==> src/rtl/sensor_stack_downlink_arbiter.sv <==
// Arbitrates the Geiger and magnetometer stacks onto one byte-wide downlink.
// Each source debounces new stacks into a one-deep pending buffer; the winner is serialized LSB byte first.

module ssda_stack_detect #(
  parameter int W             = 80,
  parameter int STABLE_CYCLES = 2
) (
  input  logic         clk,
  input  logic         rst_n,
  input  logic [W-1:0] stack,
  input  logic         clr,
  output logic         pend,
  output logic [W-1:0] pbuf,
  output logic [7:0]   drop_cnt
);
  localparam int RW = (STABLE_CYCLES < 1) ? 1 : $clog2(STABLE_CYCLES + 1);
  localparam logic [RW-1:0] RMAX = RW'(STABLE_CYCLES);

  logic [W-1:0]  samp_q, samp_d, shadow_q, shadow_d, buf_q, buf_d;
  logic [RW-1:0] run_q, run_d;
  logic          pend_q, pend_d, accept, drop;
  logic [7:0]    cnt_q, cnt_d;

  always_comb begin
    samp_d = stack;
    // run length counts the incoming sample; saturates once stable enough
    if (stack == samp_q) run_d = (run_q == RMAX) ? run_q : run_q + 1'b1;
    else                 run_d = RW'(1);
    accept   = (run_d >= RMAX) && (|stack) && (stack != shadow_q);
    shadow_d = accept ? stack : shadow_q;
    buf_d    = accept ? stack : buf_q;
    // a same-cycle load of this source consumes the old flag, so no drop
    drop     = accept && pend_q && !clr;
    pend_d   = accept || (pend_q && !clr);
    cnt_d    = (drop && cnt_q != 8'hFF) ? cnt_q + 8'd1 : cnt_q;
  end

  always_ff @(posedge clk or negedge rst_n) begin
    if (!rst_n) begin
      samp_q   <= '0;
      shadow_q <= '0;
      buf_q    <= '0;
      run_q    <= '0;
      pend_q   <= 1'b0;
      cnt_q    <= '0;
    end else begin
      samp_q   <= samp_d;
      shadow_q <= shadow_d;
      buf_q    <= buf_d;
      run_q    <= run_d;
      pend_q   <= pend_d;
      cnt_q    <= cnt_d;
    end
  end

  assign pend     = pend_q;
  assign pbuf     = buf_q;
  assign drop_cnt = cnt_q;
endmodule

module sensor_stack_downlink_arbiter #(
  parameter int N_BYTES       = 10,
  parameter int STABLE_CYCLES = 2,
  parameter int GAP_CYCLES    = 4,
  parameter bit G_PRIORITY    = 1'b1
) (
  input  logic                 CLK,
  input  logic                 RESET,
  input  logic                 ENABLE,
  input  logic [8*N_BYTES-1:0] G_DATA_STACK,
  input  logic [8*N_BYTES-1:0] M_DATA_STACK,
  output logic [7:0]           TX_DATA,
  output logic                 TX_VALID,
  input  logic                 TX_READY,
  output logic                 SRC_SEL,
  output logic                 BUSY,
  output logic                 PKT_DONE,
  output logic [7:0]           G_DROP_CNT,
  output logic [7:0]           M_DROP_CNT
);
  localparam int W     = 8 * N_BYTES;
  localparam int IW    = (N_BYTES < 2) ? 1 : $clog2(N_BYTES);
  localparam int GW    = (GAP_CYCLES < 2) ? 1 : $clog2(GAP_CYCLES);
  localparam int GLAST = (GAP_CYCLES > 0) ? GAP_CYCLES - 1 : 0;

  typedef enum logic [1:0] {IDLE, LOAD, SEND, GAP} state_t;

  logic [1:0][W-1:0] stacks, bufs;
  logic [1:0][7:0]   drops;
  logic [1:0]        pend, clr;

  assign stacks = {M_DATA_STACK, G_DATA_STACK};

  for (genvar s = 0; s < 2; s++) begin : g_src
    ssda_stack_detect #(.W(W), .STABLE_CYCLES(STABLE_CYCLES)) u_det (
      .clk(CLK), .rst_n(RESET), .stack(stacks[s]), .clr(clr[s]),
      .pend(pend[s]), .pbuf(bufs[s]), .drop_cnt(drops[s])
    );
  end

  state_t        state_q, state_d;
  logic          win_q, win_d, last_q, last_d, src_q, src_d, win_c, done;
  logic [W-1:0]  sreg_q, sreg_d;
  logic [IW-1:0] idx_q, idx_d;
  logic [GW-1:0] gap_q, gap_d;

  always_comb begin
    state_d = state_q;
    win_d   = win_q;
    last_d  = last_q;
    src_d   = src_q;
    sreg_d  = sreg_q;
    idx_d   = idx_q;
    gap_d   = gap_q;
    clr     = '0;
    done    = 1'b0;
    // 0 = Geiger, 1 = mag; round-robin ties favour whoever was not served last
    if (pend[0] && !pend[1])      win_c = 1'b0;
    else if (!pend[0] && pend[1]) win_c = 1'b1;
    else                          win_c = G_PRIORITY ? 1'b0 : ~last_q;
    case (state_q)
      IDLE: if (ENABLE && (|pend)) begin
        win_d   = win_c;
        state_d = LOAD;
      end
      LOAD: begin
        sreg_d     = bufs[win_q];
        clr[win_q] = 1'b1;
        src_d      = win_q;
        last_d     = win_q;
        idx_d      = '0;
        state_d    = SEND;
      end
      SEND: if (TX_READY) begin
        sreg_d = sreg_q >> 8;
        if (idx_q == IW'(N_BYTES - 1)) begin
          done    = 1'b1;
          gap_d   = '0;
          state_d = (GAP_CYCLES == 0) ? IDLE : GAP;
        end else begin
          idx_d = idx_q + 1'b1;
        end
      end
      GAP: if (gap_q == GW'(GLAST)) state_d = IDLE;
           else                     gap_d   = gap_q + 1'b1;
      default: state_d = IDLE;
    endcase
  end

  always_ff @(posedge CLK or negedge RESET) begin
    if (!RESET) begin
      state_q <= IDLE;
      win_q   <= 1'b0;
      last_q  <= 1'b1;
      src_q   <= 1'b0;
      sreg_q  <= '0;
      idx_q   <= '0;
      gap_q   <= '0;
    end else begin
      state_q <= state_d;
      win_q   <= win_d;
      last_q  <= last_d;
      src_q   <= src_d;
      sreg_q  <= sreg_d;
      idx_q   <= idx_d;
      gap_q   <= gap_d;
    end
  end

  assign TX_VALID   = (state_q == SEND);
  assign TX_DATA    = TX_VALID ? sreg_q[7:0] : 8'h00;
  assign PKT_DONE   = done;
  assign BUSY       = (state_q != IDLE);
  assign SRC_SEL    = src_q;
  assign G_DROP_CNT = drops[0];
  assign M_DROP_CNT = drops[1];
endmodule

==> config.mk <==
export PLATFORM = asap7
export DESIGN_NAME = sensor_stack_downlink_arbiter
export DESIGN_NICKNAME = d
export VERILOG_FILES = /design/src/rtl/sensor_stack_downlink_arbiter.sv
export SDC_FILE = /design/constraint.sdc
export NUM_CORES = 1
export LEC_CHECK = 0
export ABC_AREA = 1
export BUFFER_PORTS_ARGS = -buffer_cell BUFx4_ASAP7_75t_R
export CAP_MARGIN = 0
export CORE_MARGIN = 1.5
export CORE_UTILIZATION = 60
export CORNER = WC
export DETAILED_ROUTE_END_ITERATION = 7
export HOLD_SLACK_MARGIN = 15.0
export PLACE_DENSITY_LB_ADDON = 0.25
export SLEW_MARGIN = 20
export SYNTH_ARGS = -nofsm -noshare
export SYNTH_HDL_FRONTEND = slang
export SYNTH_HIERARCHICAL = 1
export SYNTH_MINIMUM_KEEP_SIZE = 0
export SYNTH_SLANG_ARGS = --single-unit
==> constraint.sdc <==
# times in ps, capacitances in fF
create_clock -name CLK -period 1069 [get_ports CLK]
set_input_delay 160.35 -clock CLK [delete_from_list [all_inputs] [get_ports CLK]]
set_output_delay 160.35 -clock CLK [all_outputs]
set_load 1 [all_outputs]
# ---- Word level (Yosys, flattened, before mapping)
# Index checks and enable logic that the tools add are counted.
# Widths: inputs -> output; s select.
dict set report op_classes {
  n_eq_ne 19
  n_reduce_logical 34
  add_sub_neg 6
  muxes 29
  magnitude_cmp 4
}
# operator count
set ops {}
lappend ops {{$mux 80} 3}
lappend ops {{$eq 80x80->1} 2}
lappend ops {{$ne 80x80->1} 2}
lappend ops {{$pmux 80 s2} 1}
lappend ops {{$reduce_or 80->1} 2}
lappend ops {{$mux 2} 12}
lappend ops {{$add 8x1->8 const B} 2}
lappend ops {{$logic_and 1x1->1} 16}
lappend ops {{$ne 8x8->1 const B} 2}
lappend ops {{$eq 2x2->1 const B} 5}
lappend ops {{$mux 4} 2}
lappend ops {{$mux 8} 1}
lappend ops {{$ne 2x2->1 const B} 4}
lappend ops {{$pmux 2 s4} 1}
lappend ops {{$pmux 4 s2} 1}
lappend ops {{$reduce_and 4->1} 2}
lappend ops {{$add 2x1->2 const B} 3}
lappend ops {{$mux 1} 6}
lappend ops {{$reduce_bool 2->1} 3}
lappend ops {{$add 4x1->4 const B} 1}
lappend ops {{$eq 4x4->1 const B} 1}
lappend ops {{$ge 2x2->1 const B} 2}
lappend ops {{$logic_not 1->1} 4}
lappend ops {{$ne 2x1->1 const B} 2}
lappend ops {{10 further kinds} 12}
dict set report word_totals {
  out_inout_bits 28
  input_bits 164
  word_cells 108
  reg_bits 432
}

# ---- Longest topological paths before layout
# Gate-level depths: netlist of run 1.
dict set report depth {
  depth_word 9
  mapped_depth 14
  ltp_nobuf 13
}

# ---- Hierarchy
# The synthesis of run 1 kept the hierarchy.
# module n_inst area_each_um2 cells_per_inst seq_area_each_um2
set modules_own_cells {}
lappend modules_own_cells {{ssda_stack_detect (g_src[0].u_det)} 1 151.967 952 64.823}
lappend modules_own_cells {{ssda_stack_detect (g_src[1].u_det)} 1 137.956 865 64.823}
lappend modules_own_cells {sensor_stack_downlink_arbiter 1 97.278 764 34.117}

# ---- Worst setup path after synthesis of run 1
# No wires, ideal clock.
dict set report synth_path {
  path_type {input to register}
  from {input M_DATA_STACK[4]}
  to {register g_src[1].u_det.shadow_q[15]}
  required_time_ps 1029.7
  t_arrival_ps 522.1
  path_buffers 3
  cell_stages 13
  setup_ps 39.3
  slack_ps 507.6
  cell_sequence {BUFx4f XOR2x2 NAND2x1 NOR2x1 NAND2x1 NOR2x1 NAND2x1 NOR2x1 NAND3x1 NOR2x2 BUFx12f BUFx3 OAI21x1}
}
dict set report synth_via {
  elab_chain_cells 5
  word_cells_on_any_way 7
  cone_classes {1 x order compare; 2 x eq/ne; 1 x mux; 3 x reduce/logical}
}
# element line_no
set synth_lines {}
lappend synth_lines {{start: declaration} 71} ;# input logic [8*N_BYTES-1:0] M_DATA_STACK,
lappend synth_lines {{$eq 80x80->1} 27} ;# if (stack == samp_q) run_d = (run_q == RMAX) ? run_q : run_q + 1'b1;
lappend synth_lines {{$mux 2} 27}
lappend synth_lines {{$ge 2x2->1} 29} ;# accept = (run_d >= RMAX) && (|stack) && (stack != shadow_q);
lappend synth_lines {{$logic_and 1x1->1} 29}
lappend synth_lines {{$logic_and 1x1->1 *} 29}
lappend synth_lines {{end signal: assignment} 48} ;# shadow_q <= shadow_d;
lappend synth_lines {{end: declaration} 19} ;# logic [W-1:0] samp_q, samp_d, shadow_q, shadow_d, buf_q, buf_d;
# Mark *: on every way between the ends. The rest lies on a longest branch, timed or not.
# A chain may end at the register's enable or synchronous reset.

# ---- Worst setup path in the final report of run 1
dict set report layout_path {
  from {register g_src[1].u_det.shadow_q[5]}
  to {register g_src[1].u_det.shadow_q[45]}
}
dict set report layout_via {
  elab_chain_cells 2
}
# element line_no
set layout_lines {}
lappend layout_lines {{$ne 80x80->1} 29}
lappend layout_lines {{$logic_and 1x1->1} 29}
# No other way between the ends.

==> results of run 1 <==
-- critical path, cell delays in order, from the launching register on --
cell                     delay [ps]
DFFASRHQNx1_ASAP7_75t_R         120
XNOR2x2_ASAP7_75t_R              64
NOR2x1_ASAP7_75t_R               23
NAND2x1_ASAP7_75t_R              23
NOR2x1_ASAP7_75t_R               19
NAND2x1_ASAP7_75t_R              26
NOR3x1_ASAP7_75t_R               33
INVx1_ASAP7_75t_R                22
OAI21x1_ASAP7_75t_R              22
NOR2x2_ASAP7_75t_R              102
BUFx6f_ASAP7_75t_R              124
NAND2x1_ASAP7_75t_R              40
OAI21x1_ASAP7_75t_R              18
-- metal layers --
layer | routed length (um) | global-route usage (%) | share of wire, % | vias up
M7 | 0 | 0 | 0 | -
M6 | 0 | 0 | 0 | 0
M5 | 210 | 1.79 | 2.4 | 0
M4 | 1070 | 2.36 | 12 | 141
M3 | 4500 | 27.5 | 52 | 1766
M2 | 2900 | 30.6 | 33 | 14000
M1 | - | - | - | 8728
-- layout by cell type, fill, tap and decap left out, drive strengths merged --
cell | synthesis | layout
AND2 | 36 | 36
AND3 | 19 | 19
AND4 | 2 | 2
AO21 | 85 | 85
AO22 | 3 | 3
AOI21 | 18 | 18
AOI22 | 7 | 7
BUF | 102 | 254
DFFASRHQN | 432 | 432
INV | 300 | 308
NAND2 | 491 | 491
NAND3 | 24 | 24
NOR2 | 245 | 245
NOR3 | 10 | 10
OA21 | 10 | 10
OA22 | 2 | 2
OAI21 | 411 | 411
OAI22 | 4 | 4
OR2 | 4 | 4
OR3 | 3 | 3
OR4 | 24 | 24
TIEHI | 3 | 432
XNOR2 | 198 | 198
XOR2 | 148 | 148
-- where the power goes --
group          switching, uW  total (uW)  leakage [uW]  internal, uW
Clock                    131         266         0.196           136
Combinational            259         435          2.77           173
Sequential              33.7         433          1.18           398
Total                    424        1130          4.15           706
-- registers in the layout (all words and copies together) (netlist names), 2 cells and up --
name,count
g_src.u_det/samp_q,160
g_src.u_det/shadow_q,160
sreg_q,80
g_src.u_det/drop_cnt,16
g_src.u_det/run_q,4
idx_q,4
g_src.u_det/pend,2
gap_q,2
state_q,2
-- metrics by stage --
stage | std cells | power, uW
floorplan | 3010 | 806
global placement | 3358 | 866
detailed placement | 3358 | 872
CTS | 3401 | 1130
global route | 3403 | 1170
finish | 3403 | 1130
-- final cells by class --
class / count / area [um^2] / area share [%]
inverters: 300 / 13.2 / 3.04
repair buffers: 219 / 23.2 / 5.34
clock inverters: 8 / 0.656 / 0.151
tie cells: 432 / 18.9 / 4.36
clock buffers: 35 / 8.75 / 2.02
well taps: 233 / 6.79 / 1.57
flip-flops and latches: 432 / 164 / 37.8
multi-input cells: 1744 / 198 / 45.7
-- worst paths after layout --
path	endpoint	slack, ps
worst max-delay path	g_src[1].u_det/shadow_q[45]	371
worst min-delay path	g_src[0].u_det/drop_cnt[0]	22
worst max register to register	g_src[1].u_det/shadow_q[45]	371
worst min register to register	gap_q[1]	82
max in group asynchronous	g_src[1].u_det/shadow_q[58]	661
min in group CLK	g_src[1].u_det/samp_q[59]	40
-- synth_stat cells, drive strengths merged --
master     instances  area share (%)
NAND2            491              12
DFFASRHQN        432              42
OAI21            411              12
INV              300             3.4
NOR2             245             5.6
XNOR2            198             8.2
XOR2             148             6.1
BUF              102             3.1
AO21              85             1.9
AND2              36            0.81
NAND3             24             1.1
OR4               24            0.63
AND3              19            0.43
AOI21             18            0.54
NOR3              10            0.41
OA21              10            0.26
AOI22              7            0.26
OAI22              4            0.15
OR2                4           0.090
AO22               3            0.10
OR3                3           0.068
TIEHI              3           0.034
AND4               2           0.053
OA22               2           0.075
-- cells by family after synthesis --
kind of cell	share of synthesized area [%]
flops	42.3
other cells	0.0339
xor+xnor	14.3
simple gates	21.2
compound gates	15.7
buf+inv	6.46
==> run summary, run 1 <==
* 68.0% — final core utilization
* 0.583 — GP Congestion
* 25 — number of buffers inserted during clock tree synthesis
* 138 ps — insertion delay of the later-clocked pin in the worst-skew pair
* 14.6 ps — worst clock skew
* 4.15 uW — Lkg Pwr
* 432 — clock sink count
* 423 um^2 — DP Area
* BUFx8_ASAP7_75t_R — root cell of the clock tree
* 65.3% — post-route clock period utilization
* 64 — worst-path maximum fanout
* 434 um^2 — summed area of non-filler cells in the final layout
* 192 — I/O pin total
* 42.3% — portion of the post-synthesis area used by sequential elements
* 24600 — Vias
* 12.8% — total track usage
* 0 — ant diodes
* 6.80 mm — final HPWL from detailed placement
* 1430 MHz — achievable frequency
* 24 ps — clock transition at the registers of the reported paths
* 301 ps — worst slack, placed
* 82 — maximum number of pins on one net before global-route repair
* 21900 — number of global-route vias before repair
* 33 — post-synthesis cell type count
* 0 ps — Post-Route Setup TNS
* 371 ps — Final Worst Setup Slack
* register — type of element capturing the critical path
* done — CTS tree
* 8.68 mm — total detailed-routing wirelength
* 23.1% — fraction of layout cells with a size suffix above 1
* no — unrepaired setup endpoints after global routing
* 3318 — final-stage net count
* finished, final reports clean — result of the run
* 698 ps — time the worst path needs with I/O delays and setup
* 807 um^2 — overall die area
* register to register — critical path class
* 3 — Max Root-Sink Buffers
* 0 — number of gates resized after CTS
* 21.4% — max-slew headroom at the worst pin
* 12.9 mm — global-route wire length before repair
* 34 — number of warnings printed during yosys synthesis
* 28.4 um — die extent in x
* 0.150 um^2 — Avg Cell Area, Syn
* g_src[1].u_det/shadow_q[5] — Critical R2R Launch
* 28.4 um — y dimension of the die
* 0 — count of maximum capacitance violations
* 0 — drc violations
* 387 um^2 — summed instance area of the synthesized netlist
* 251 ps — Worst Max-Slew Pin Slew
* 12.0% — area overhead of the layout relative to synthesis
* 12 — path depth of the worst reg2reg path
* 0 — GRT overflow
* 4 — DRT Pass-1 Iters
* register — category of the worst setup path launch point
* 0 — final hold violation count
* 22.3 ps — final hold slack
* 3158 — fill cell count
* 0 — hold bufs inserted after CTS
* g_src[1].u_det/shadow_q[5] — origin of the worst setup path
* 637 um^2 — core region area
* 2620 nW/um^2 — Power Density
* 0 — number of nets with antenna violations after routing
* 1 — number of H-tree levels
* 432 — register bit count reported by yosys
* 0.00193 V — worst supply voltage drop on vdd
* 7.23 — number of vias per cell after detailed routing
* 2581 — Gate Count Post-Synth
* 0 — setup violation total in the final timing report
* 191 — input/output buffers
* 796 ps — crit path DAT
* 2.55 um — mean routed wirelength per cell
* 1167 ps — Worst EP required
* 728 — Initial DRC Count
* 93 — Site Rows
* 0 — Max Slew Vio Count
* 0 — Setup Fix Bufs, Post-CTS
* 60.8% — initial core utilization
* primary input to async pin — Hold/Removal Path Class
Power figures use the tool's default switching activity.
==> run 2, diff against run 1 <==
- clock period: 1069 -> 720 ps (I/O delays scaled with it)
==> run 2 against run 1 <==
Compared with the run above:
- count of clock-buffer cells in the layout rose by 2
- critical endpoint is now PKT_DONE
- clock skew rose by 0.98 ps
- sequential power rose by 48%
- largest cell class unchanged
==> run summary, run 2 (same netlist as run 1, synthesis figures left out) <==
* 0.621 — GP Congestion, +6.6%
* output port — type of element capturing the critical path
* 28.4 um — die extent in x, unchanged
* 28.4 um — y dimension of the die, unchanged
* 18.3% — area overhead of the layout relative to synthesis
* 19 — worst-path maximum fanout, -70%
* 0.00262 V — worst supply voltage drop on vdd, +36%
* 82 — maximum number of pins on one net before global-route repair, unchanged
* 743 — Initial DRC Count, +2.1%
* 25.0% — max-slew headroom at the worst pin, +3.6 points
* 3 — Max Root-Sink Buffers, unchanged
* 0 — setup violation total in the final timing report, unchanged
* register to output port — critical path class
* 7.14 — number of vias per cell after detailed routing, -1.2%
* 3635 — final-stage net count, +9.6%
* 612 ps — Worst EP required, -555 ps
* 3780 nW/um^2 — Power Density, +45%
* 0 — drc violations, unchanged
* 0 — ant diodes, unchanged
* 24 ps — clock transition at the registers of the reported paths, about the same
* 26600 — Vias, +8.0%
* 30.1% — fraction of layout cells with a size suffix above 1, +7.0 points
* 13.8% — total track usage, +0.98 points
* 432 — clock sink count, unchanged
* g_src.u_det/samp_q: 160 flops, g_src.u_det/shadow_q: 160 flops, sreg_q: 80 flops — Top Registers
* 1560 MHz — achievable frequency
* 642 ps — time the worst path needs with I/O delays and setup
* 1730 uW — total chip power, +53%
* 1 — number of H-tree levels, unchanged
* register — category of the worst setup path launch point
* 6.88 mm — final HPWL from detailed placement, +1.1%
* 25 — number of buffers inserted during clock tree synthesis, unchanged
* 637 um^2 — core region area, unchanged
* 2879 — fill cell count, -8.8%
* no — unrepaired setup endpoints after global routing
* 9.49 mm — total detailed-routing wirelength, +9.2%
* 191 — input/output buffers, unchanged
* 93 — Site Rows, unchanged
* 192 — I/O pin total, unchanged
* 15.6 ps — worst clock skew, +0.985 ps
* 807 um^2 — overall die area, unchanged
* 0 — Max Slew Vio Count, unchanged
* 4.47 uW — Lkg Pwr, +7.7%
* 13.9 mm — global-route wire length before repair, +8.0%
* 0 — final hold violation count, unchanged
* 240 ps — Worst Max-Slew Pin Slew, -11.5 ps
* 534 ps — crit path DAT, -261 ps
* 89.2% — post-route clock period utilization
* 0 — count of maximum capacitance violations, unchanged
* 60.8% — initial core utilization, unchanged
* 0 ps — Post-Route Setup TNS, unchanged
* 2.55 um — mean routed wirelength per cell, about the same
* 141 ps — insertion delay of the later-clocked pin in the worst-skew pair, +3 ps
* BUFx8_ASAP7_75t_R — root cell of the clock tree
* 0 — Setup Fix Bufs, Post-CTS, unchanged
* 4 — DRT Pass-1 Iters, unchanged
* DFFASRHQNx1_ASAP7_75t_R (432), TIEHIx1_ASAP7_75t_R (432), NAND2x1_ASAP7_75t_R (428), OAI21x1_ASAP7_75t_R (411), BUFx2_ASAP7_75t_R (321) — leading cell types in the layout, fill and taps excluded
* primary input to async pin — Hold/Removal Path Class
* 0 — GRT overflow, unchanged
* 23700 — number of global-route vias before repair, +8.5%
* finished, final reports clean — result of the run
* done — CTS tree
* 0 — number of nets with antenna violations after routing, unchanged
## run 2: changes by cell type in the layout (fill, tap and decap cells not counted), moves of 2 or more
cell	change
BUFx10_ASAP7_75t_R	+5
BUFx2_ASAP7_75t_R	+312
BUFx3_ASAP7_75t_R	-3
INVx3_ASAP7_75t_R	-2
## run 2: timing repair
action | in CTS | in global routing
hold buffers | 287 | 21
hold endpoints to repair | 236 | 21
endpoints found under the setup margin | 0 | 0
## run 2: power by group
group          internal (uW)  switching (uW)  leakage, uW
registers                590            51.1         1.18
logic                    276             394         3.08
clock network            219             199        0.212
## run 2: worst paths after layout
| check | depth (start not counted) | slack (ps) | to | start |
|---|---|---|---|---|
| max in group asynchronous | 5 | 497 | g_src[1].u_det/samp_q[7] | RESET |
| max | 4 | 78 | PKT_DONE | state_q[1] |
| min in group CLK | 2 | 22 | g_src[0].u_det/samp_q[21] | G_DATA_STACK[21] |
| min reg2reg | 1 | 83 | gap_q[1] | gap_q[1] |
| max reg2reg | 12 | 113 | g_src[0].u_det/shadow_q[10] | g_src[0].u_det/shadow_q[37] |
| min | 3 | 21 | sreg_q[55] | RESET |
## run 2: area by class of cell
| cell class | count | area [um^2] | area share (%) |
|---|---|---|---|
| Clock buffer | 37 | 9.45 | 2.06 |
| Clock inverter | 7 | 0.642 | 0.140 |
| Inverter | 300 | 13.2 | 2.88 |
| Multi-Input combinational cell | 1744 | 198 | 43.3 |
| Sequential cell | 432 | 164 | 35.7 |
| Tap cell | 233 | 6.79 | 1.48 |
| Tie cell | 432 | 18.9 | 4.12 |
| Timing Repair Buffer | 536 | 47.2 | 10.3 |
## run 2: per-layer routing
metal / up-vias / wire length, um / global-route usage (%)
M7: - / 0 / 0
M6: 0 / 0 / 0
M5: 0 / 319 / 2.76
M4: 171 / 1280 / 2.70
M3: 2115 / 4860 / 29.3
M2: 14900 / 3020 / 32.5
M1: 9363 / - / -
## run 2: per-stage QoR
step,utilization (%),cells,hold WS [ps],cell area (um^2),setup WS (ps)
after CTS,71.4,3695,15.0,455,67.3
after detailed placement,66.5,3364,83.7,424,92.6
after global routing,71.9,3721,14.4,458,48.0
after floorplan,-,3010,78.8,406,211
after global placement,66.5,3364,80.9,424,90.8
final,71.9,3721,21.1,458,77.6
## run 2: worst max-delay path, stage by stage, from the launching register on
cell and delay, ps:
DFFASRHQNx1_ASAP7_75t_R 138, INVx3_ASAP7_75t_R 43, NAND2x2_ASAP7_75t_R 85, NOR2x1_ASAP7_75t_R 69, BUFx4_ASAP7_75t_R 60
